File: src/rtl/cache_fill_ctrl_pkg.sv
// Shared types and constants for the cache fill controller: FSM encoding,
// fill target codes and block geometry helpers.
package cache_fill_ctrl_pkg;

  typedef enum logic [2:0] {
    ST_IDLE,
    ST_WRITE,
    ST_ISSUE,
    ST_DRAIN,
    ST_TAG
  } state_t;

  localparam logic TGT_I = 1'b0;
  localparam logic TGT_D = 1'b1;

  // Byte-offset bits inside a block for the default 8 x 16-bit geometry.
  localparam int BLK_OFF_W = 4;

  function automatic int idx_w(input int words);
    return $clog2(words);
  endfunction

endpackage

File: src/rtl/cache_fill_ctrl_counter.sv
// fill_word_counter: log2(WORDS)-bit word counter with clear, increment,
// start offset (index = start + count, truncated) and terminal count.
module fill_word_counter
  import cache_fill_ctrl_pkg::*;
#(
  parameter int W = 3
) (
  input  logic         clk,
  input  logic         rst,
  input  logic         i_clr,
  input  logic         i_inc,
  input  logic [W-1:0] i_start,
  output logic [W-1:0] o_idx,
  output logic         o_tc
);

  logic [W-1:0] r_cnt;

  always_ff @(posedge clk) begin
    if (rst || i_clr) r_cnt <= '0;
    else if (i_inc)   r_cnt <= r_cnt + 1'b1;
  end

  assign o_idx = i_start + r_cnt;
  assign o_tc  = &r_cnt;

endmodule

File: src/rtl/cache_fill_ctrl.sv
// Arbitrates I/D misses and write-through stores onto one memory port and
// streams block fills back into the caches. Optional: CRITICAL_WORD_FIRST_EN.
module cache_fill_ctrl
  import cache_fill_ctrl_pkg::*;
#(
  parameter int AWIDTH  = 16,
  parameter int DWIDTH  = 16,
  parameter int WORDS   = 8,
  parameter int MEM_LAT = 4
) (
  input  logic                     clk,
  input  logic                     rst,
  input  logic                     icache_miss,
  input  logic [AWIDTH-1:0]        icache_addr,
  input  logic                     dcache_miss,
  input  logic [AWIDTH-1:0]        dcache_addr,
  input  logic                     dcache_wr_req,
  input  logic [AWIDTH-1:0]        dcache_wr_addr,
  input  logic [DWIDTH-1:0]        dcache_wr_data,
  output logic                     mem_enable,
  output logic                     mem_wr,
  output logic [AWIDTH-1:0]        mem_addr,
  output logic [DWIDTH-1:0]        mem_wdata,
  input  logic [DWIDTH-1:0]        mem_rdata,
  input  logic                     mem_data_valid,
  output logic                     fill_target,
  output logic                     fill_busy,
  output logic                     fill_data_we,
  output logic [idx_w(WORDS)-1:0]  fill_word_idx,
  output logic [DWIDTH-1:0]        fill_data,
  output logic                     fill_tag_we,
  output logic [AWIDTH-1:0]        fill_block_addr,
  output logic                     i_fill_done,
  output logic                     d_fill_done,
  output logic                     dcache_wr_ack
);

  localparam int OW = idx_w(WORDS);

  state_t            r_state, w_next;
  logic              r_tgt;
  logic [AWIDTH-1:0] r_addr;
  logic [OW-1:0]     w_start, w_ic_idx, w_rc_idx;
  logic              w_ic_tc, w_rc_tc, w_ret, w_take_miss, w_cnt_clr;
  logic [AWIDTH-1:0] w_base;
  logic              w_unused;

  assign w_take_miss = (r_state == ST_IDLE) && !dcache_wr_req && (dcache_miss || icache_miss);
  // Stray valids outside ISSUE/DRAIN must not disturb the return counter.
  assign w_ret       = ((r_state == ST_ISSUE) || (r_state == ST_DRAIN)) && mem_data_valid;
  assign w_cnt_clr   = !((r_state == ST_ISSUE) || (r_state == ST_DRAIN));
  assign w_base      = {r_addr[AWIDTH-1:OW+1], {(OW+1){1'b0}}};
  assign w_unused    = &{1'b0, r_addr[OW:0], dcache_wr_addr[0]};

`ifdef CRITICAL_WORD_FIRST_EN
  assign w_start = r_addr[OW:1];
`else
  assign w_start = '0;
`endif

  always_ff @(posedge clk) begin
    if (rst) begin
      r_state <= ST_IDLE;
      r_tgt   <= TGT_I;
      r_addr  <= '0;
    end else begin
      r_state <= w_next;
      if (w_take_miss) begin
        r_tgt  <= dcache_miss ? TGT_D : TGT_I;
        r_addr <= dcache_miss ? dcache_addr : icache_addr;
      end
    end
  end

  fill_word_counter #(.W(OW)) u_ic (
    .clk(clk), .rst(rst), .i_clr(w_cnt_clr), .i_inc(r_state == ST_ISSUE),
    .i_start(w_start), .o_idx(w_ic_idx), .o_tc(w_ic_tc)
  );

  fill_word_counter #(.W(OW)) u_rc (
    .clk(clk), .rst(rst), .i_clr(w_cnt_clr), .i_inc(w_ret),
    .i_start(w_start), .o_idx(w_rc_idx), .o_tc(w_rc_tc)
  );

  always_comb begin
    w_next = r_state;
    unique case (r_state)
      ST_IDLE:  if (dcache_wr_req) w_next = ST_WRITE;
                else if (dcache_miss || icache_miss) w_next = ST_ISSUE;
      ST_WRITE: w_next = ST_IDLE;
      ST_ISSUE: if (w_ic_tc) w_next = ST_DRAIN;
      ST_DRAIN: if (w_ret && w_rc_tc) w_next = ST_TAG;
      ST_TAG:   w_next = ST_IDLE;
      default:  w_next = ST_IDLE;
    endcase
  end

  always_comb begin
    mem_enable      = 1'b0;
    mem_wr          = 1'b0;
    mem_addr        = '0;
    mem_wdata       = '0;
    dcache_wr_ack   = 1'b0;
    fill_tag_we     = 1'b0;
    i_fill_done     = 1'b0;
    d_fill_done     = 1'b0;
    fill_busy       = (r_state == ST_ISSUE) || (r_state == ST_DRAIN) || (r_state == ST_TAG);
    fill_target     = r_tgt;
    fill_block_addr = w_base;
    fill_data_we    = w_ret;
    fill_word_idx   = w_ret ? w_rc_idx : '0;
    fill_data       = w_ret ? mem_rdata : '0;
    unique case (r_state)
      ST_WRITE: begin
        mem_enable    = 1'b1;
        mem_wr        = 1'b1;
        mem_addr      = {dcache_wr_addr[AWIDTH-1:1], 1'b0};
        mem_wdata     = dcache_wr_data;
        dcache_wr_ack = 1'b1;
      end
      ST_ISSUE: begin
        mem_enable = 1'b1;
        mem_addr   = w_base | AWIDTH'({w_ic_idx, 1'b0});
      end
      ST_TAG: begin
        fill_tag_we = 1'b1;
        i_fill_done = (r_tgt == TGT_I);
        d_fill_done = (r_tgt == TGT_D);
      end
      default: ;
    endcase
  end

endmodule

File: config.mk
export PLATFORM = ihp-sg13g2
export DESIGN_NAME = cache_fill_ctrl
export DESIGN_NICKNAME = d
export VERILOG_FILES = /design/src/rtl/cache_fill_ctrl_pkg.sv /design/src/rtl/cache_fill_ctrl_counter.sv /design/src/rtl/cache_fill_ctrl.sv
export SDC_FILE = /design/constraint.sdc
export NUM_CORES = 1
export LEC_CHECK = 0
export ABC_AREA = 1
export BUFFER_PORTS_ARGS = -buffer_cell sg13g2_buf_1
export CORE_MARGIN = 20
export CORE_UTILIZATION = 43
export CTS_CLUSTER_DIAMETER = 120
export DETAILED_ROUTE_END_ITERATION = 8
export PLACE_DENSITY = 0.84
export SLEW_MARGIN = 5
export SYNTH_ARGS = -nofsm -noshare
export SYNTH_HDL_FRONTEND = slang
export SYNTH_HIERARCHICAL = 1
export SYNTH_SLANG_ARGS = --single-unit
export TNS_END_PERCENT = 30
File: constraint.sdc
create_clock -name clk -period 1.1 [get_ports clk]
set_input_delay 0.165 -clock clk [delete_from_list [all_inputs] [get_ports clk]]
set_output_delay 0.165 -clock clk [all_outputs]
set_load 0.01 [all_outputs]
==> results.py, run 1 <==
metrics = {
    "run_status": {
        "outcome": "finished with violations",
        "violations": "negative setup slack",
    },
    "die": {
        "dieArea_um2": 16550,
        "die_h_um": 128.7,
        "std_cell_rows": 22,
        "nWellTaps": 0,
        "fp.coreArea_um2": 7345,
        "initial_core_util_pct": 46.02,
        "die_w_um": 128.7,
        "io_pins": 162,
    },
    "finish": {
        "synthToLayoutAreaGrowth_pct": 54.05,
        "seqCellArea_um2": 1083,
        "fillers": 386,
        "postLayoutCoreUtil_pct": 70.90,
        "final_area_um2": 5207,
        "multiInputGateArea_um2": 1941,
        "fin_cells": 494,
        "nNetsFinal": 580,
        "drive_above_1_share_pct": 21.26,
        "n_antenna_cell": 0,
    },
    "global_route": {
        "antenna_found_initial": 0,
        "grt_first_pass_wirelength_um": 14820,
        "grt_pass1_vias": 2157,
        "grt_max_degree": 9,
        "grt_use_total_pct": 8.124,
        "grt.overflow.total": 0,
    },
    "sta": {
        "clock_skew_ns": 0.007213,
        "hold_viol": 0,
        "slew_violations": 0,
        "worst_pin_slew_ns": 0.1431,
        "post-route-min-period_ns": 1.121,
        "max_freq_mhz": 891.9,
        "slew_headroom_pct": 94.29,
        "rsz0062_at_grt": "true",
        "fin_setup_tns_ns": -0.08772,
        "finalWorstSetupSlack_ns": -0.02123,
        "post-route-period-util_pct": 101.9,
        "hold_ws_ns": 0.1729,
        "setup_viol": 9,
        "drv_fanout": 0,
    },
    "place": {
        "dp_hpwl_um": 8704,
        "place_area_um2": 4678,
        "gp_congestion": 0.5274,
        "portBuffers": 147,
        "post-place-ws_ns": -0.02526,
        "dp_cells": 472,
    },
    "clock_network": {
        "cts_tree": "built",
        "clk_pin_slew_worst_paths_ns": 0.05,
        "clkLatencyLatePin_ns": 0.19,
        "cts_root_buffer": "buf_4",
        "clkSinkCount": 22,
        "clock_path_buffers": 2,
        "cts.htree.levels": 2,
        "cts_buffers": 5,
    },
    "synth": {
        "synthFlopType": "dfrbpq_1",
        "avgSynthCellArea_um2": 11.82,
        "yosysWarningCount": 5,
        "seq_area_frac_synth_pct": 31.88,
        "synth.distinct_cells": 24,
        "synth_top_area_share_pct": 31.88,
        "synth_area_leader_cell": "dfrbpq_1",
        "synth-seq-cells": 22,
        "synth_area_um2": 3380,
        "synth_area_leaders": "dfrbpq_1 32%, nor2b_1 17%, nand2_1 8.8%",
        "synth.most_common_cell": "nor2b_1",
        "ys_top_cells_by_count": "63 x nor2b_1, 41 x nand2_1, 35 x inv_1",
        "syn_inst": 286,
    },
    "routing": {
        "via_per_inst": 4.607,
        "drc": 0,
        "routed_wl_um": 10440,
        "metal3_wirelength_um": 3979,
        "detailroute.via_count": 2276,
        "drt_pre_antenna_iters": 4,
        "wl_metal4_um": 192,
        "route.detailed.wl_per_inst_um": 21.14,
        "top_layer": "Metal5",
        "first_iter_violations": 100,
        "ant_nets": 0,
        "wl_metal2_um": 6263,
    },
    "setup_path": {
        "cp_max_fo": 7,
        "crit_arrival_ns": 0.96,
        "r2r_setup_slack_ns": 0.03,
        "crit_type": "flop to output port",
        "worstSetupEndpointType": "output port",
        "start_kind": "flop",
        "cp.required_ns": 0.94,
    },
    "flow_run": {
        "maxCapViolations": 0,
    },
    "power": {
        "p_total_mw": 2.714,
        "p_leak_nw": 164.0,
        "powerDensity_nw_per_um2": 521.1,
        "ir_drop_uv": 9750,
    },
    "min_path": {
        "hold_class": "input pin to flop",
    },
}
==> cell type report <==
| cell class | instances | share of cell area (%) |
|---|---|---|
| Timing Repair Buffer | 182 | 30.52 |
| Sequential cell | 22 | 20.80 |
| Clock inverter | 2 | 0.2091 |
| Inverter | 38 | 4.355 |
| Multi-Input combinational cell | 206 | 37.28 |
| Clock buffer | 5 | 1.394 |
| Tie cell | 39 | 5.436 |
==> state kept, by name, summed over array words and instances (netlist names) <==
name         flops
r_addr          12
fill_target      1
r_state          3
u_ic/r_cnt       3
u_rc/r_cnt       3
==> layer usage <==
layer   vias up  track usage [%]
Metal3       51            10.84
Metal2      951            23.22
Metal5        -                0
Metal1     1270                -
Metal4        4                0
==> report_power, final <==
part	internal [mW]	total [mW]	switching [mW]
clock	0.173	0.353	0.180
sequential	1.20	1.25	0.0519
combinational	0.540	1.11	0.571
==> repair_timing <==
action,4_1_cts,5_1_grt
pin swaps,2,3
setup buffers,11,4
gates resized for setup,43,49
hold buffers,0,0
setup endpoints to repair,50,66
==> path summary, 6_finish.rpt <==
kind,from,to,cells after the start
setup / recovery,r_state[2],mem_addr[5],7
hold / removal,rst,r_state[0],2
hold reg to reg,r_addr[15],r_addr[15],2
setup reg to reg,r_state[1],r_addr[5],7
==> cell families after synthesis <==
group	share of synthesized area, %
buffers and inverters	11.65
XOR/XNOR	2.576
AO/OA/AOI/OAI	11.54
AND/OR/NAND/NOR	41.49
flip-flops	31.88
other	0.8588
==> layout by cell type (no fill, tap or decap), types with 6 or more instances in the layout <==
cell type | Yosys | routed
nor2b_2 | 0 | 8
inv_1 | 35 | 35
buf_4 | 3 | 8
nand2_1 | 41 | 35
buf_8 | 2 | 10
nand2_2 | 4 | 10
nor2b_1 | 63 | 55
buf_2 | 4 | 46
buf_1 | 7 | 123
nor2_1 | 22 | 21
nor3_2 | 10 | 11
nand3_1 | 6 | 6
tielo | 1 | 17
dfrbpq_1 | 22 | 19
o21ai_1 | 21 | 21
tiehi | 3 | 22
a21oi_1 | 22 | 22
==> worst max-delay path: stages, from the launching register on <==
cell and delay, ns:
dfrbpq_2 0.20, inv_4 0.04, nand2_2 0.07, inv_2 0.04, nand2_2 0.09, buf_8 0.11, o21ai_1 0.10, buf_2 0.11
Note: power is estimated with default switching activity, not from simulation.
==> run 2, diff against run 1 <==
--- a/config.mk
+++ b/config.mk
@@ -9,6 +9,7 @@
 export BUFFER_PORTS_ARGS = -buffer_cell sg13g2_buf_1
 export CORE_MARGIN = 20
 export CORE_UTILIZATION = 43
+export CTS_BUF_LIST = sg13g2_buf_16
 export CTS_CLUSTER_DIAMETER = 120
 export DETAILED_ROUTE_END_ITERATION = 8
 export PLACE_DENSITY = 0.84
==> results.py, run 2 (same netlist as run 1, synthesis figures left out) <==
metrics = {
    "routing": {
        "ant_nets": 0,
        "first_iter_violations": 114,
        "drt_pre_antenna_iters": 4,
        "drc": 0,
        "route.detailed.wl_per_inst_um": 20.96,
        "via_per_inst": 4.517,
        "routed_wl_um": 10150,
        "detailroute.via_count": 2186,
    },
    "finish": {
        "final_common_cell": "buf_1",
        "fillers": 395,
        "multiInputGateArea_um2": 1909,
        "nNetsFinal": 570,
        "top_register": "r_addr",
        "synthToLayoutAreaGrowth_pct": 51.74,
        "largest_reg_flops": 12,
        "final_cell_mix": "133 x buf_1, 59 x nor2b_1, 38 x nand2_1",
        "fin_cells": 484,
        "n_antenna_cell": 0,
        "drive_above_1_share_pct": 15.91,
        "seqCellArea_um2": 1083,
    },
    "clock_network": {
        "cts_tree": "built",
        "clock_path_buffers": 2,
        "cts.htree.levels": 2,
        "cts_buffers": 5,
        "cts_root_buffer": "buf_16",
        "clk_pin_slew_worst_paths_ns": 0.02,
        "clkSinkCount": 22,
        "clkLatencyLatePin_ns": 0.13,
    },
    "sta": {
        "slew_violations": 0,
        "clock_skew_ns": 0.002268,
        "post-route-period-util_pct": 94.90,
        "hold_viol": 0,
        "worst_pin_slew_ns": 0.1554,
        "setup_viol": 0,
        "post-route-min-period_ns": 1.044,
        "drv_fanout": 0,
        "rsz0062_at_grt": "true",
        "slew_headroom_pct": 93.80,
        "max_freq_mhz": 957.9,
    },
    "global_route": {
        "grt_first_pass_wirelength_um": 14620,
        "grt_use_total_pct": 8.136,
        "grt_pass1_vias": 2136,
        "grt.overflow.total": 0,
        "antenna_found_initial": 0,
        "grt_max_degree": 9,
    },
    "die": {
        "std_cell_rows": 22,
        "die_w_um": 128.7,
        "fp.coreArea_um2": 7345,
        "die_h_um": 128.7,
        "initial_core_util_pct": 46.02,
        "nWellTaps": 0,
        "dieArea_um2": 16550,
        "io_pins": 162,
    },
    "power": {
        "ir_drop_uv": 8427,
        "clockPowerShare_pct": 29.3,
        "pwr-share-seq_pct": 40.1,
        "swShare_pct": 26.53,
        "combPwrFrac_pct": 30.7,
        "switching_power_mw": 0.8346,
        "p_leak_nw": 166.7,
        "p_total_mw": 3.146,
        "powerDensity_nw_per_um2": 613.4,
        "p_int_mw": 2.312,
    },
    "flow_run": {
        "maxCapViolations": 0,
    },
    "setup_path": {
        "crit_arrival_ns": 0.88,
        "worstSetupEndpointType": "output port",
        "r2r_cells": 9,
        "cp.required_ns": 0.94,
        "crit_type": "flop to output port",
        "cp_max_fo": 8,
        "start_kind": "flop",
    },
    "min_path": {
        "holdPathStages": 2,
        "hold_class": "input pin to flop",
    },
    "place": {
        "portBuffers": 147,
        "dp_hpwl_um": 8704,
        "gp_congestion": 0.5274,
        "dp_cells": 472,
    },
    "run_status": {
        "outcome": "complete, no violations",
    },
}
-- run 2: cell types whose count changed in the layout (fill, tap and decap cells not counted) --
cell / delta
buf_2: -14
nand2_1: +3
buf_8: -6
inv_4: -1
nor2b_2: -4
nor3_1: +1
nor2b_1: +4
nor3_2: -1
inv_2: +1
nand2_2: -3
buf_1: +10
buf_4: -5
buf_16: +5
-- run 2: per-stage QoR --
stage / setup TNS [ns] / hold WS, ns / area (um^2) / worst slack [ns] / util [%]
final: 0 / 0.2399 / 5129 / 0.05609 / 69.84
after global routing: -0.1165 / 0.2536 / 5129 / -0.01772 / 69.84
after CTS: -0.008828 / 0.2258 / 5011 / -0.005267 / 68.23
after detailed placement: -0.04876 / 0.3237 / 4678 / -0.02526 / 63.69
after global placement: 0 / 0.3154 / 4678 / 0.03626 / 63.69
after floorplan: 0 / 0.2213 / 3634 / 0.05618 / -
-- run 2: layout make-up --
| cell class | count | share of cell area [%] |
|---|---|---|
| repair buffers | 172 | 27.17 |
| clock buffers | 5 | 4.422 |
| multi-input cells | 206 | 37.21 |
| clock inverters | 2 | 0.2122 |
| flip-flops and latches | 22 | 21.12 |
| tie cells | 39 | 5.518 |
| inverters | 38 | 4.351 |
-- run 2: what timing repair did --
item,CTS,global route
setup endpoints to repair,49,49
pin swaps,1,3
setup buffers,2,3
gates resized for setup,25,30
hold buffers,0,0
endpoints found under the hold margin,0,0
-- run 2: path summary, 6_finish.rpt --
| path | startpoint | endpoint | slack (ns) |
|---|---|---|---|
| hold / removal | rst | r_state[0] | 0.24 |
| setup / recovery | r_state[2] | mem_wdata[14] | 0.06 |
| setup reg to reg | r_state[2] | u_ic/r_cnt[2] | 0.11 |
| hold reg to reg | fill_target | fill_target | 0.33 |
-- run 2: power groups by stage --
stage / clock [mW] / combinational, mW / sequential [mW]
final: 0.921 / 0.965 / 1.26
after global routing: 0.958 / 1.07 / 1.27
after CTS: 0.931 / 0.901 / 1.26
after detailed placement: 0 / 0.834 / 1.26
after global placement: 0 / 0.809 / 1.26
after floorplan: 0 / 0.526 / 1.26
-- run 2: metal layers --
layer | global-route usage, % | up-vias | wire [um]
Metal5 | 0 | - | 0
Metal4 | 0 | 0 | 146
Metal3 | 10.97 | 26 | 3981
Metal2 | 23.10 | 911 | 6019
Metal1 | - | 1249 | -
-- run 2: critical path, cell delays in order, from the launching register on --
cell      delay [ns]
dfrbpq_2        0.20
inv_4           0.04
nand2_2         0.04
nor2_2          0.07
buf_8           0.10
inv_2           0.04
buf_4           0.09
nor2b_1         0.06
buf_1           0.11
==> run 3, diff against run 2 <==
--- a/config.mk
+++ b/config.mk
@@ -7,6 +7,7 @@
 export LEC_CHECK = 0
 export ABC_AREA = 1
 export BUFFER_PORTS_ARGS = -buffer_cell sg13g2_buf_1
+export CORE_ASPECT_RATIO = 0.5
 export CORE_MARGIN = 20
 export CORE_UTILIZATION = 43
 export CTS_BUF_LIST = sg13g2_buf_16
==> results.py, run 3 (same netlist as run 1, synthesis figures left out) <==
metrics = {
    "run_status": {
        "outcome": "complete, no violations",
    },
    "sta": {
        "rsz0062_at_grt": "true",
        "worst_pin_slew_ns": 0.2368,
        "drv_fanout": 0,
        "clock_skew_ns": 0.0006334,
        "fin_setup_tns_ns": 0,
        "post-route-period-util_pct": 97.41,
        "hold_viol": 0,
        "finalWorstSetupSlack_ns": 0.02845,
        "slew_violations": 0,
        "setup_viol": 0,
        "post-route-min-period_ns": 1.072,
        "hold_ws_ns": 0.2762,
        "max_freq_mhz": 933.2,
        "slew_headroom_pct": 90.56,
    },
    "clock_network": {
        "clk_pin_slew_worst_paths_ns": 0.02,
        "cts.htree.levels": 2,
        "clkLatencyLatePin_ns": 0.13,
        "cts_buffers": 5,
        "clock_path_buffers": 2,
        "clkSinkCount": 22,
        "hold_buffers": 0,
        "cts_root_buffer": "buf_16",
        "cts_tree": "built",
    },
    "finish": {
        "largest_reg_flops": 12,
        "final_cell_mix": "145 x buf_1, 62 x nor2b_1, 40 x nand2_1",
        "nNetsFinal": 575,
        "postLayoutCoreUtil_pct": 72.77,
        "synthToLayoutAreaGrowth_pct": 52.34,
        "drive_above_1_share_pct": 12.68,
        "n_antenna_cell": 0,
        "top_register": "r_addr",
        "final_common_cell": "buf_1",
        "fin_cells": 489,
        "final_area_um2": 5149,
        "fillers": 366,
    },
    "place": {
        "dp_hpwl_um": 8494,
        "gp_congestion": 0.5957,
        "place_area_um2": 4716,
        "portBuffers": 147,
        "dp_cells": 475,
        "post-place-ws_ns": -0.0005916,
    },
    "die": {
        "initial_core_util_pct": 47.77,
        "dieArea_um2": 16980,
        "die_w_um": 165.4,
        "fp.coreArea_um2": 7076,
        "std_cell_rows": 15,
        "nWellTaps": 0,
        "die_h_um": 102.7,
        "io_pins": 162,
    },
    "setup_path": {
        "path_cells": "inv_4 > nand2_2 > inv_1 > nand2_2 > buf_8 > o21ai_1 > buf_2",
        "slowest_delay_ns": 0.19,
        "cp.required_ns": 0.94,
        "crit-reg2reg-launch": "r_state[2]",
        "cp_max_fo": 8,
        "r2r_setup_slack_ns": 0.05,
        "worstSetupEndpoint": "mem_addr[8]",
        "r2r_cells": 9,
        "rr_endpoint": "u_ic/r_cnt[2]",
        "worstSetupEndpointType": "output port",
        "critPathSlowestCell": "dfrbpq_2",
        "worstSetupStartpoint": "r_state[2]",
        "crit_arrival_ns": 0.91,
        "start_kind": "flop",
        "crit_type": "flop to output port",
        "crit_top_cell": "nand2_2",
    },
    "routing": {
        "ant_nets": 0,
        "via_per_inst": 4.501,
        "detailroute.via_count": 2201,
        "first_iter_violations": 139,
        "drt_pre_antenna_iters": 4,
        "route.detailed.wl_per_inst_um": 20.72,
        "routed_wl_um": 10130,
        "drc": 0,
    },
    "power": {
        "swShare_pct": 26.32,
        "p_total_mw": 3.155,
        "ir_drop_uv": 6224,
        "switching_power_mw": 0.8304,
        "clockPowerShare_pct": 29.2,
        "pwr-share-seq_pct": 39.7,
        "powerDensity_nw_per_um2": 612.8,
        "p_leak_nw": 148.2,
        "p_int_mw": 2.325,
        "combPwrFrac_pct": 31.0,
    },
    "global_route": {
        "grt_pass1_vias": 2090,
        "grt.overflow.total": 0,
        "grt_use_total_pct": 7.755,
        "grt_max_degree": 9,
        "antenna_found_initial": 0,
        "grt_first_pass_wirelength_um": 14810,
    },
    "min_path": {
        "hold_class": "input pin to flop",
    },
    "flow_run": {
        "maxCapViolations": 0,
    },
}
==> run 3: changes by cell type in the layout (fill, tap and decap cells not counted), moves of 2 or more <==
cell | before | now
nor2b_1 | 59 | 62
nor2b_2 | 4 | 1
nand2_1 | 38 | 40
nand2_2 | 7 | 5
buf_1 | 133 | 145
buf_8 | 4 | 6
inv_2 | 3 | 1
buf_4 | 3 | 1
buf_2 | 32 | 25
==> run 3: worst min path at each step <==
stage / start / endpoint / slack, ns / cells past startpoint
floorplan: rst / r_addr[15] / 0.22 / 1
global placement: r_addr[4] / r_addr[4] / 0.31 / 2
detailed placement: r_addr[14] / r_addr[14] / 0.32 / 2
CTS: rst / r_state[2] / 0.28 / 2
global route: rst / r_state[2] / 0.30 / 2
finish: rst / r_addr[4] / 0.28 / 2
==> run 3: what timing repair did <==
action	CTS	global route
endpoints found under the setup margin	48	49
pin swaps	2	2
gates resized for setup	23	14
endpoints found under the hold margin	0	0
setup buffers	6	1
==> run 3: power groups by stage <==
stage	clock network, mW	logic (mW)	registers [mW]
finish	0.923	0.980	1.25
global route	0.964	1.08	1.26
CTS	0.933	0.949	1.25
detailed placement	0	0.859	1.26
global placement	0	0.845	1.25
floorplan	0	0.526	1.26
==> run 3: cell type report <==
cell class	count	area (um^2)	share of cell area [%]
timing repair buffer	177	1435	27.87
clock buffer	5	226.8	4.405
clock inverter	2	10.89	0.2114
inverter	38	225.0	4.369
multi-input combinational	206	1887	36.65
tie	39	283.0	5.497
sequential	22	1081	21.00
==> run 3: worst max-delay path: cells and delay by family (launching register included) <==
family / cells / cell delay (ns)
AO/OA/AOI/OAI: 1 / 0.09
AND/OR/NAND/NOR: 2 / 0.18
buffers and inverters: 4 / 0.32
flip-flops: 1 / 0.19
==> run 3: routing by layer <==
layer	vias up	GRT usage [%]	routed length, um
Metal1	1260	-	-
Metal2	909	20.22	5635
Metal3	32	11.53	4268
Metal4	0	0.1848	228
Metal5	-	0	0
